$ cat src/rtl/forwarding_source_pkg.sv
// cpu_fwd_pkg: shared register encodings, FSM states and select helpers for the forwarding source.
package cpu_fwd_pkg;
   localparam logic [3:0] REG0_LD = 4'd8;
   localparam logic [3:0] REG1_LD = 4'd4;
   localparam logic [3:0] REG2_LD = 4'd2;
   localparam logic [3:0] REG3_LD = 4'd1;
   localparam logic [2:0] SEL_R0 = 3'd0;
   localparam logic [2:0] SEL_R1 = 3'd1;
   localparam logic [2:0] SEL_R2 = 3'd2;
   localparam logic [2:0] SEL_R3 = 3'd3;
   typedef enum logic {IDLE, STALL} fsm_state_t;
   function automatic logic is_onehot(input logic [3:0] v);
      return (v != 4'd0) && ((v & (v - 4'd1)) == 4'd0);
   endfunction
   // codes 4..7 are non-register sources and map to no destination
   function automatic logic [3:0] sel_to_onehot(input logic [2:0] s);
      return s[2] ? 4'd0 : REG0_LD >> s[1:0];
   endfunction
endpackage

$ cat src/rtl/forwarding_source_if.sv
// forwarding_source_if: writeback, interlock and history signals of the forwarding source.
interface forwarding_source_if #(parameter int DATA_W = 16);
   logic              WB_VALID;
   logic [3:0]        WB_LD;
   logic [DATA_W-1:0] WB_DATA;
   logic              STALL_IN;
   logic              FLUSH;
   logic              MEM_LOAD_EX;
   logic [3:0]        LD_EX;
   logic [5:0]        SEL_ID;
   logic [DATA_W-1:0] BUS;
   logic [3:0]        LD_reg;
   logic [DATA_W-1:0] BUS_past;
   logic [3:0]        LD_reg_past;
   logic              STALL_REQ;
   modport slave (
      input  WB_VALID, WB_LD, WB_DATA, STALL_IN, FLUSH, MEM_LOAD_EX, LD_EX, SEL_ID,
      output BUS, LD_reg, BUS_past, LD_reg_past, STALL_REQ
   );
   modport master (
      output WB_VALID, WB_LD, WB_DATA, STALL_IN, FLUSH, MEM_LOAD_EX, LD_EX, SEL_ID,
      input  BUS, LD_reg, BUS_past, LD_reg_past, STALL_REQ
   );
endinterface

$ cat src/rtl/forwarding_source_loaduse_fsm.sv
// loaduse_fsm: load-use hazard compare and stall FSM holding STALL_REQ for LOAD_LAT cycles.
module loaduse_fsm
   import cpu_fwd_pkg::*;
#(
   parameter int LOAD_LAT = 1
) (
   input  logic       CLK,
   input  logic       RST,
   input  logic       STALL_IN,
   input  logic       FLUSH,
   input  logic       MEM_LOAD_EX,
   input  logic [3:0] LD_EX,
   input  logic [5:0] SEL_ID,
   output logic       STALL_REQ
);
   fsm_state_t state, state_nx;
   logic [2:0] cnt, cnt_nx;
   logic       hazard;
   logic [3:0] src;
   assign src = sel_to_onehot(SEL_ID[5:3]) | sel_to_onehot(SEL_ID[2:0]);
   assign hazard = MEM_LOAD_EX & is_onehot(LD_EX) & (|(src & LD_EX));
   assign STALL_REQ = ~FLUSH & ((state == STALL) | hazard);
   always_ff @(posedge CLK) begin
      if (RST) begin
         state <= IDLE;
         cnt   <= '0;
      end else begin
         state <= state_nx;
         cnt   <= cnt_nx;
      end
   end
   // the hazard cycle itself is the first stall cycle, so STALL covers LOAD_LAT-1 more
   always_comb begin
      state_nx = state;
      cnt_nx   = cnt;
      if (FLUSH) begin
         state_nx = IDLE;
         cnt_nx   = '0;
      end else if (!STALL_IN && state == IDLE && hazard && LOAD_LAT > 1) begin
         state_nx = STALL;
         cnt_nx   = 3'(LOAD_LAT - 1);
      end else if (!STALL_IN && state == STALL) begin
         cnt_nx = cnt - 3'd1;
         if (cnt == 3'd1) state_nx = IDLE;
      end
   end
endmodule

$ cat src/rtl/forwarding_source.sv
// forwarding_source: two-deep writeback history for operand forwarding plus load-use interlock.
// The interlock is built only when FWD_LOADUSE_EN is defined; otherwise STALL_REQ is tied low.
module forwarding_source
   import cpu_fwd_pkg::*;
#(
   parameter int DATA_W   = 16,
   parameter int LOAD_LAT = 1
) (
   input logic CLK,
   input logic RST,
   forwarding_source_if.slave fwd
);
   logic wr;
   assign wr = fwd.WB_VALID & is_onehot(fwd.WB_LD);
   // history is committed state, so FLUSH deliberately leaves it alone
   always_ff @(posedge CLK) begin
      if (RST) begin
         fwd.BUS         <= '0;
         fwd.LD_reg      <= '0;
         fwd.BUS_past    <= '0;
         fwd.LD_reg_past <= '0;
      end else if (!fwd.STALL_IN) begin
         fwd.BUS         <= wr ? fwd.WB_DATA : '0;
         fwd.LD_reg      <= wr ? fwd.WB_LD : '0;
         fwd.BUS_past    <= fwd.BUS;
         fwd.LD_reg_past <= fwd.LD_reg;
      end
   end
`ifdef FWD_LOADUSE_EN
   loaduse_fsm #(.LOAD_LAT(LOAD_LAT)) u_fsm (
      .CLK         (CLK),
      .RST         (RST),
      .STALL_IN    (fwd.STALL_IN),
      .FLUSH       (fwd.FLUSH),
      .MEM_LOAD_EX (fwd.MEM_LOAD_EX),
      .LD_EX       (fwd.LD_EX),
      .SEL_ID      (fwd.SEL_ID),
      .STALL_REQ   (fwd.STALL_REQ)
   );
`else
   logic unused_ok;
   assign unused_ok = ^{fwd.FLUSH, fwd.MEM_LOAD_EX, fwd.LD_EX, fwd.SEL_ID, 3'(LOAD_LAT)};
   assign fwd.STALL_REQ = 1'b0;
`endif
endmodule

$ cat src/flat_wrapper.sv
// flat-port wrapper written by rule: the top's interface ports become plain ports
module forwarding_source_flat import cpu_fwd_pkg::*;
#(
   parameter int DATA_W   = 16,
   parameter int LOAD_LAT = 1
)
  (CLK, RST, fwd_WB_VALID, fwd_WB_LD, fwd_WB_DATA, fwd_STALL_IN, fwd_FLUSH, fwd_MEM_LOAD_EX, fwd_LD_EX, fwd_SEL_ID, fwd_BUS, fwd_LD_reg, fwd_BUS_past, fwd_LD_reg_past, fwd_STALL_REQ);
  forwarding_source_if #(.DATA_W(DATA_W)) fwd_i ();
  input logic CLK;
  input logic RST;
  input wire logic [$bits(fwd_i.WB_VALID)-1:0] fwd_WB_VALID;
  input wire logic [$bits(fwd_i.WB_LD)-1:0] fwd_WB_LD;
  input wire logic [$bits(fwd_i.WB_DATA)-1:0] fwd_WB_DATA;
  input wire logic [$bits(fwd_i.STALL_IN)-1:0] fwd_STALL_IN;
  input wire logic [$bits(fwd_i.FLUSH)-1:0] fwd_FLUSH;
  input wire logic [$bits(fwd_i.MEM_LOAD_EX)-1:0] fwd_MEM_LOAD_EX;
  input wire logic [$bits(fwd_i.LD_EX)-1:0] fwd_LD_EX;
  input wire logic [$bits(fwd_i.SEL_ID)-1:0] fwd_SEL_ID;
  output wire logic [$bits(fwd_i.BUS)-1:0] fwd_BUS;
  output wire logic [$bits(fwd_i.LD_reg)-1:0] fwd_LD_reg;
  output wire logic [$bits(fwd_i.BUS_past)-1:0] fwd_BUS_past;
  output wire logic [$bits(fwd_i.LD_reg_past)-1:0] fwd_LD_reg_past;
  output wire logic [$bits(fwd_i.STALL_REQ)-1:0] fwd_STALL_REQ;
  assign fwd_i.WB_VALID = fwd_WB_VALID;
  assign fwd_i.WB_LD = fwd_WB_LD;
  assign fwd_i.WB_DATA = fwd_WB_DATA;
  assign fwd_i.STALL_IN = fwd_STALL_IN;
  assign fwd_i.FLUSH = fwd_FLUSH;
  assign fwd_i.MEM_LOAD_EX = fwd_MEM_LOAD_EX;
  assign fwd_i.LD_EX = fwd_LD_EX;
  assign fwd_i.SEL_ID = fwd_SEL_ID;
  assign fwd_BUS = fwd_i.BUS;
  assign fwd_LD_reg = fwd_i.LD_reg;
  assign fwd_BUS_past = fwd_i.BUS_past;
  assign fwd_LD_reg_past = fwd_i.LD_reg_past;
  assign fwd_STALL_REQ = fwd_i.STALL_REQ;
  forwarding_source #(.DATA_W(DATA_W), .LOAD_LAT(LOAD_LAT)) u_core (.CLK(CLK), .RST(RST), .fwd(fwd_i));
endmodule
$ cat config.mk
export PLATFORM = asap7
export DESIGN_NAME = forwarding_source_flat
export DESIGN_NICKNAME = d
export VERILOG_FILES = /design/src/rtl/forwarding_source_pkg.sv /design/src/rtl/forwarding_source_if.sv /design/src/rtl/forwarding_source_loaduse_fsm.sv /design/src/rtl/forwarding_source.sv /design/src/flat_wrapper.sv
export SDC_FILE = /design/constraint.sdc
export NUM_CORES = 1
export LEC_CHECK = 0
export BUFFER_PORTS_ARGS = -buffer_cell BUFx2_ASAP7_75t_R
export CAP_MARGIN = 10
export CELL_PAD_IN_SITES_DETAIL_PLACEMENT = 0
export CELL_PAD_IN_SITES_GLOBAL_PLACEMENT = 1
export CORE_MARGIN = 2
export CORE_UTILIZATION = 37
export CORNER = BC
export DETAILED_ROUTE_END_ITERATION = 8
export GPL_TIMING_DRIVEN = 0
export PLACE_DENSITY_LB_ADDON = 0.3
export SKIP_LAST_GASP = 1
export SLEW_MARGIN = 25
export SYNTH_ARGS = -nofsm -noshare
export SYNTH_HDL_FRONTEND = slang
export SYNTH_SLANG_ARGS = --single-unit
$ cat constraint.sdc
# times in ps, capacitances in fF
create_clock -name CLK -period 152 [get_ports CLK]
set_clock_uncertainty 5 [all_clocks]
set_input_delay 30.4 -clock CLK [delete_from_list [all_inputs] [get_ports CLK]]
set_output_delay 30.4 -clock CLK [all_outputs]
set_load 1 [all_outputs]
**After elaboration in Yosys (flattened, before gate mapping)**

Cells that the tools add are included.

- Add/sub/neg operators: 1
- Reductions and logical operators: 3
- Muxes and demuxes: 2
- Bitwise logic cells: 2

Operators by type and width:

| kind | number |
|---|---|
| 16-bit 2-to-1 mux | 1 |
| 4-bit bitwise AND | 1 |
| 4-bit zero test | 1 |
| 4-bit 2-to-1 mux | 1 |
| 4-bit nonzero test | 1 |
| 4-bit by 1-bit subtractor with 4-bit output, second input constant | 1 |
| 1-bit bitwise AND | 1 |
| 1-bit logical AND | 1 |

- Input port bits: 36
- Logic and storage cells: 12
- Flip-flop bits (word level): 40
- Output and inout port bits: 41

**Longest topological paths before layout**

Gate-level depths: netlist of run 1.

- Depth after elaboration: 6
- Gate-level depth with buffers: 6

**Least setup slack after synthesis of run 1**

Ideal clock, no wire load.

- Kind: in2reg
- Start: input port fwd_STALL_IN
- End: register, netlist name u_core.fwd.LD_reg[0]
- Stages on the path: 6
- Required time: 132.0 ps
- Arrival: 127.0 ps
- Path slack: 5.0 ps
- Path through: BUFx3 INVx2 AND2x4 BUFx3 AND4x1 OA21x2

RTL lines:

| item | RTL line | source |
|---|---|---|
| start, declared | flat_wrapper.sv:14 | `input wire logic [$bits(fwd_i.STALL_IN)-1:0] fwd_STALL_IN;` |

**Worst setup path after layout of run 1**

- Start: register, netlist name u_core.fwd.LD_reg[1]
- End: output port fwd_LD_reg[1]

RTL lines:

| item | RTL line | source |
|---|---|---|
| end, declared | flat_wrapper.sv:20 | `output wire logic [$bits(fwd_i.LD_reg)-1:0] fwd_LD_reg;` |

No word-level cell between the ends.

==> results of run 1 <==
==> cell usage in the layout (no fill, tap or decap) <==
cell type | netlist | routed
AND2x2 | 2 | 2
AND2x4 | 1 | 1
AND3x1 | 20 | 20
AND4x1 | 1 | 1
AO32x1 | 16 | 16
AOI21x1 | 2 | 2
BUFx12 | 0 | 1
BUFx2 | 12 | 81
BUFx3 | 2 | 2
BUFx6f | 1 | 1
DFFHQNx1 | 40 | 40
INVx1 | 45 | 45
INVx2 | 1 | 1
NAND2x1 | 23 | 23
NOR2x1 | 1 | 1
OA211x2 | 20 | 20
OA21x2 | 2 | 2
OR3x2 | 1 | 1
OR5x1 | 2 | 2
TIELOx1 | 1 | 1
XOR2x1 | 1 | 1
==> per-layer routing <==
| layer | GRT usage (%) | share of wire, % | vias up | routed length (um) |
|---|---|---|---|---|
| M7 | 0 | 0 | - | 0 |
| M6 | 0 | 0 | 0 | 0 |
| M5 | 2.425 | 7.8 | 0 | 45 |
| M4 | 2.979 | 11 | 46 | 62 |
| M3 | 8.713 | 44 | 112 | 256 |
| M2 | 9.132 | 37 | 963 | 213 |
| M1 | - | - | 777 | - |
==> what timing repair did <==
item                                   CTS  global route
hold buffers                             1             0
endpoints found under the hold margin    2             0
gates resized for setup                  0             0
==> critical path, delay by kind of cell (launching register included) <==
kind	cells	cell delay, ps
buffers and inverters	2	28
DFF	1	39
==> final cells by class <==
cell class | instances | area share [%]
plain buffers | 15 | 3.819
clock buffers | 7 | 2.143
inverters | 46 | 6.474
multi-input cells | 92 | 30.09
flip-flops and latches | 40 | 37.26
well taps | 58 | 5.403
tie cells | 1 | 0.1397
repair buffers | 63 | 14.67
==> stage by stage <==
step	power, W	setup slack, ps	instance area [um2]
after floorplan	0.0005028	4.969	24.35
after global placement	0.0005432	-13.95	30.56
after detailed placement	0.0005436	-14.83	30.56
after CTS	0.0007544	10.28	31.30
final	0.0007516	10.29	31.30
after global routing	0.0007716	5.999	31.30
==> path summary, 6_finish.rpt <==
path                                     start  depth (start not counted)                                 to
min                                        RST                          3  u_core.fwd.LD_reg[2]$_SDFFE_PP0N_
min reg2reg  u_core.fwd.LD_reg[2]$_SDFFE_PP0N_                          3  u_core.fwd.LD_reg[2]$_SDFFE_PP0N_
max reg2reg  u_core.fwd.LD_reg[0]$_SDFFE_PP0N_                          3  u_core.fwd.LD_reg[0]$_SDFFE_PP0N_
max          u_core.fwd.LD_reg[1]$_SDFFE_PP0N_                          2                      fwd_LD_reg[1]
==> logic make-up after synthesis <==
kind of cell	Yosys count	share of synthesized area, %
buffers and inverters	61	13.23
AND/OR/NAND/NOR	51	18.92
AO/OA/AOI/OAI	40	19.04
flip-flops	40	47.90
XOR/XNOR	1	0.7186
other	1	0.1796
==> where the power goes <==
group	leakage [nW]	switching, W	internal [W]	total, W
Clock	0.489	0.000127	0.0000974	0.000224
Combinational	11.9	0.0000550	0.0000553	0.000110
Sequential	6.54	0.00000787	0.000409	0.000417
Total	18.9	0.000190	0.000562	0.000752
==> flow_metrics.py, run 1 <==
metrics = {
    "clocking": {
        "numCtsBuffers": 5,
        "cts_max_level": 2,
        "clockRootBuffer": "BUFx2",
        "clock_latency_ps": 39,
        "cts_setup_buffers": 0,
        "cts.sinks": 40,
        "cts.clk_slew.worst_paths_ps": 26,
        "clock_path_buffers": 2,
        "cts_tree": "built",
    },
    "global_route": {
        "grt_pass1_wl_um": 886,
        "grt_max_degree": 12,
        "globalRoute.totalOverflow": 0,
        "grt_pass1_vias": 1680,
        "grt_usage_pct": 4.716,
    },
    "floorplan": {
        "start_util_pct": 38.65,
        "dieArea_um2": 146.7,
        "ios": 77,
        "rows": 29,
        "die_h_um": 12.11,
        "core_area_um2": 63.00,
        "die_w_um": 12.11,
    },
    "critical_path": {
        "cp.arrival_ps": 106,
        "crit_path_max_incr_delay_ps": 39,
        "reg2reg_slack_ps": 63,
        "path_cells": "INVx1 -> BUFx2",
        "worst-setup-path-type": "reg -> out",
        "start_kind": "flip-flop",
        "cp_max_fo": 3,
        "crit_path_end_kind": "output port",
        "slowest_stage": "DFFHQNx1",
        "required_ps": 117,
    },
    "power_and_ir_drop": {
        "vdd_drop_max_v": 0.004732,
        "power_leakage_nw": 18.94,
        "pwr_density_cell_nw_per_um2": 24010,
    },
    "drt": {
        "drc_errors": 0,
        "routedWlPerCell_um": 1.792,
        "drt_iter0_markers": 40,
        "wirelength_um": 577,
        "vias": 1898,
        "first_pass_iters": 3,
        "ant_nets": 0,
        "via_per_inst": 5.894,
    },
    "yosys": {
        "syn-num-nets": 230,
        "seq_area_frac_synth_pct": 47.90,
        "postSynthAreaPerCell_um2": 0.1255,
        "ys_types": 20,
        "ys.flop_type": "DFFHQNx1",
        "synth_commonest_cells": "45 x INVx1, 40 x DFFHQNx1, 23 x NAND2x1",
        "synthArstFlopShare_pct": 0,
        "yosysWarnings": 1,
        "netlist_area_um2": 24.35,
        "synthTopCellsByArea": "DFFHQNx1 48%, OA211x2 9.6%, NAND2x1 8.3%",
        "yosysTopAreaCellShare_pct": 47.90,
        "synth_cells": 194,
        "ys_ff_latch": 40,
        "yosysMostFrequentCell": "INVx1",
        "synth_top_area_cell": "DFFHQNx1",
    },
    "timing": {
        "tightest_slew_ps": 45.89,
        "fmax_mhz": 7057,
        "rsz0062_at_grt": "false",
        "whs_ps": 2.590,
        "setup_violations": 0,
        "tns_ps": 0,
        "min_period_ps": 141.7,
        "drv_slew": 0,
        "slew_headroom_pct": 85.66,
        "period_share_pct": 93.23,
        "report.final.hold_viol_count": 0,
    },
    "hold_path": {
        "hp-class": "in -> reg",
    },
    "layout": {
        "multiInputGateArea_um2": 9.419,
        "area_growth_pct": 28.56,
        "top_regs": "u_core.fwd.BUS: 16 flops, u_core.fwd.BUS_past: 16 flops",
        "nets": 300,
        "diodes": 0,
        "post-route-util_pct": 49.69,
        "regArea_um2": 11.66,
        "finalNonFillerCells": 322,
        "nFillCells": 367,
        "drive_gt1_share_pct": 42.42,
    },
    "status": {
        "status": "finished, final reports clean",
    },
    "job": {
        "cap_viol_max_count": 0,
    },
    "placement": {
        "dpl.hpwl_um": 456,
        "placedCellCount": 314,
        "port_buffers": 62,
        "place_congestion": 0.5099,
    },
}
Power figures use the tool's default switching activity.
==> inputs of run 2 (changes only) <==
--- a/config.mk
+++ b/config.mk
@@ -5,12 +5,13 @@
 export SDC_FILE = /design/constraint.sdc
 export NUM_CORES = 1
 export LEC_CHECK = 0
+export ABC_AREA = 1
 export BUFFER_PORTS_ARGS = -buffer_cell BUFx2_ASAP7_75t_R
 export CAP_MARGIN = 10
 export CELL_PAD_IN_SITES_DETAIL_PLACEMENT = 0
 export CELL_PAD_IN_SITES_GLOBAL_PLACEMENT = 1
 export CORE_MARGIN = 2
-export CORE_UTILIZATION = 37
+export CORE_UTILIZATION = 38
 export CORNER = BC
 export DETAILED_ROUTE_END_ITERATION = 8
 export GPL_TIMING_DRIVEN = 0
==> flow_metrics.py, run 2 <==
metrics = {
    "job": {
        "cap_viol_max_count": 0,
    },
    "yosys": {
        "postSynthAreaPerCell_um2": 0.1244,
        "synth_fa_ha_area_share_pct": 0,
        "synthSimpleGateAreaFrac_pct": 12.54,
        "yosysWarnings": 1,
        "ys_ff_latch": 40,
        "synthArstFlopShare_pct": 0,
        "yosysTopAreaCellShare_pct": 41.11,
        "synth_top_area_cell": "DFFHQNx1",
        "seq_area_frac_synth_pct": 41.11,
        "yosysMostFrequentCell": "INVx1",
        "synth_commonest_cells": "64 x INVx1, 60 x OA21x2, 40 x DFFHQNx1",
        "synth-compound-area-share_pct": 30.22,
        "synth-xor-area-share_pct": 0.5653,
        "ys.flop_type": "DFFHQNx1",
        "synthTopCellsByArea": "DFFHQNx1 41%, OA21x2 22%, NAND3x1 11%",
        "syn-num-nets": 264,
        "synth_cells": 228,
        "ys_types": 13,
        "netlist_area_um2": 28.37,
        "synth_comb_area_leader": "compound AO/OA/AOI/OAI gates",
    },
    "critical_path": {
        "required_ps": 117,
        "crit_path_end_kind": "output port",
        "cp.arrival_ps": 110,
        "cp_max_fo": 3,
        "worst-setup-path-type": "reg -> out",
        "start_kind": "flip-flop",
    },
    "timing": {
        "rsz0062_at_grt": "false",
        "setup_violations": 0,
        "period_share_pct": 95.68,
        "whs_ps": 0.9979,
        "fmax_mhz": 6876,
        "drv_slew": 0,
        "tns_ps": 0,
        "fin_ws_ps": 6.560,
        "slew_headroom_pct": 89.55,
        "tightest_slew_ps": 33.45,
        "report.final.hold_viol_count": 0,
        "min_period_ps": 145.4,
    },
    "layout": {
        "finalNonFillerCells": 367,
        "top_regs": "u_core.fwd.BUS: 16 flops, u_core.fwd.BUS_past: 16 flops",
        "multiInputGateArea_um2": 12.29,
        "area_growth_pct": 28.00,
        "post-route-util_pct": 50.54,
        "layout_commonest_cell": "BUFx2",
        "final_cell_mix": "84 x BUFx2, 64 x INVx1, 60 x OA21x2, 40 x DFFHQNx1",
        "drive_gt1_share_pct": 51.15,
        "diodes": 0,
        "nets": 340,
        "regArea_um2": 11.66,
        "nFillCells": 430,
    },
    "drt": {
        "routedWlPerCell_um": 1.610,
        "wl_m2_um": 234,
        "vias": 1964,
        "drt_iter0_markers": 31,
        "wirelength_um": 591,
        "first_pass_iters": 3,
        "wl_m4_um": 42,
        "drc_errors": 0,
        "ant_nets": 0,
        "via_per_inst": 5.351,
        "route.m3.wl_um": 255,
    },
    "power_and_ir_drop": {
        "swShare_pct": 26.32,
        "pwr-share-comb_pct": 21.2,
        "pwr_density_cell_nw_per_um2": 26020,
        "clkPwrFrac_pct": 33.8,
        "power_leakage_nw": 20.80,
        "p_int_w": 0.0006961,
        "p_sw_w": 0.0002487,
        "vdd_drop_max_v": 0.005452,
        "power_frac_seq_pct": 45.0,
    },
    "floorplan": {
        "rows": 31,
        "start_util_pct": 39.48,
        "ios": 77,
        "die_h_um": 12.64,
        "core_area_um2": 71.86,
        "die_w_um": 12.64,
        "dieArea_um2": 159.8,
    },
    "hold_path": {
        "hp-class": "in -> reg",
    },
    "clocking": {
        "cts.clk_slew.worst_paths_ps": 30,
        "clock_path_buffers": 2,
        "cts_tree": "built",
        "cts.sinks": 40,
        "clock_latency_ps": 41,
        "clockRootBuffer": "BUFx2",
        "cts_max_level": 2,
        "numCtsBuffers": 5,
    },
    "placement": {
        "placedCellCount": 353,
        "port_buffers": 63,
        "pre_cts_ws_ps": 0.1785,
        "place_congestion": 0.5250,
        "dpl.hpwl_um": 482.3,
    },
    "global_route": {
        "grt_pass1_wl_um": 924,
        "grt_max_degree": 14,
        "globalRoute.totalOverflow": 0,
        "grt_usage_pct": 4.483,
        "grt_pass1_vias": 1864,
    },
    "status": {
        "status": "finished, final reports clean",
    },
}
[run 2: through the flow]
| step | total power [W] | cell area [um2] |
|---|---|---|
| 2_1_floorplan | 0.0005823 | 28.37 |
| 3_3_place_gp | 0.0006381 | 34.77 |
| 3_5_place_dp | 0.0006390 | 34.77 |
| 4_1_cts | 0.0009515 | 36.10 |
| 5_1_grt | 0.0009723 | 36.32 |
| 6_report | 0.0009449 | 36.32 |
[run 2: final cells by class]
type                            instances  area share [%]
Inverter                               64           7.708
Sequential cell                        40           32.12
Tie cell                                1          0.1204
Buffer                                 17           4.336
Timing Repair Buffer                   69           13.85
Clock buffer                            7           2.850
Tap cell                               62           4.978
Clock inverter                          1          0.2007
Multi-Input combinational cell        106           33.84
[run 2: cells by family after synthesis]
kind of cell    after synthesis
xor+xnor                      1
buf+inv                      81
flops                        40
compound gates               81
other cells                   1
simple gates                 24
[run 2: power by group through the flow]
stage	clock [W]	combinational [W]	sequential (W)
4_1_cts	0.000325	0.000201	0.000425
2_1_floorplan	0	0.000143	0.000439
3_3_place_gp	0	0.000198	0.000440
3_5_place_dp	0	0.000199	0.000440
6_report	0.000320	0.000200	0.000425
5_1_grt	0.000335	0.000212	0.000426
[run 2: worst paths after layout]
kind / depth (start not counted) / from / slack, ps / endpoint
hold / removal: 3 / fwd_WB_DATA[0] / 1 / u_core.fwd.BUS[0]$_SDFFE_PP0N_
setup reg to reg: 3 / u_core.fwd.BUS[0]$_SDFFE_PP0N_ / 52 / u_core.fwd.BUS_past[0]$_SDFFE_PP0N_
hold reg to reg: 2 / u_core.fwd.BUS_past[2]$_SDFFE_PP0N_ / 41 / u_core.fwd.BUS_past[2]$_SDFFE_PP0N_
setup / recovery: 2 / u_core.fwd.BUS[0]$_SDFFE_PP0N_ / 7 / fwd_BUS[0]
[run 2: per-layer routing]
metal	GRT usage, %	share of wire [%]
M2	9.099	40
M6	0	0
M3	8.220	43
M5	3.041	10
M7	0	0
M4	1.766	7.1
[run 2: critical path, stage by stage, from the launching register on]
cell      delay [ps]
DFFHQNx1          40
INVx1             12
BUFx2             17
[run 2: what timing repair did]
item                                    CTS  global route
endpoints found under the hold margin     3             3
hold buffers                              3             3
setup buffers                             0             0
gates resized for setup                   0             0
endpoints found under the setup margin    0             0
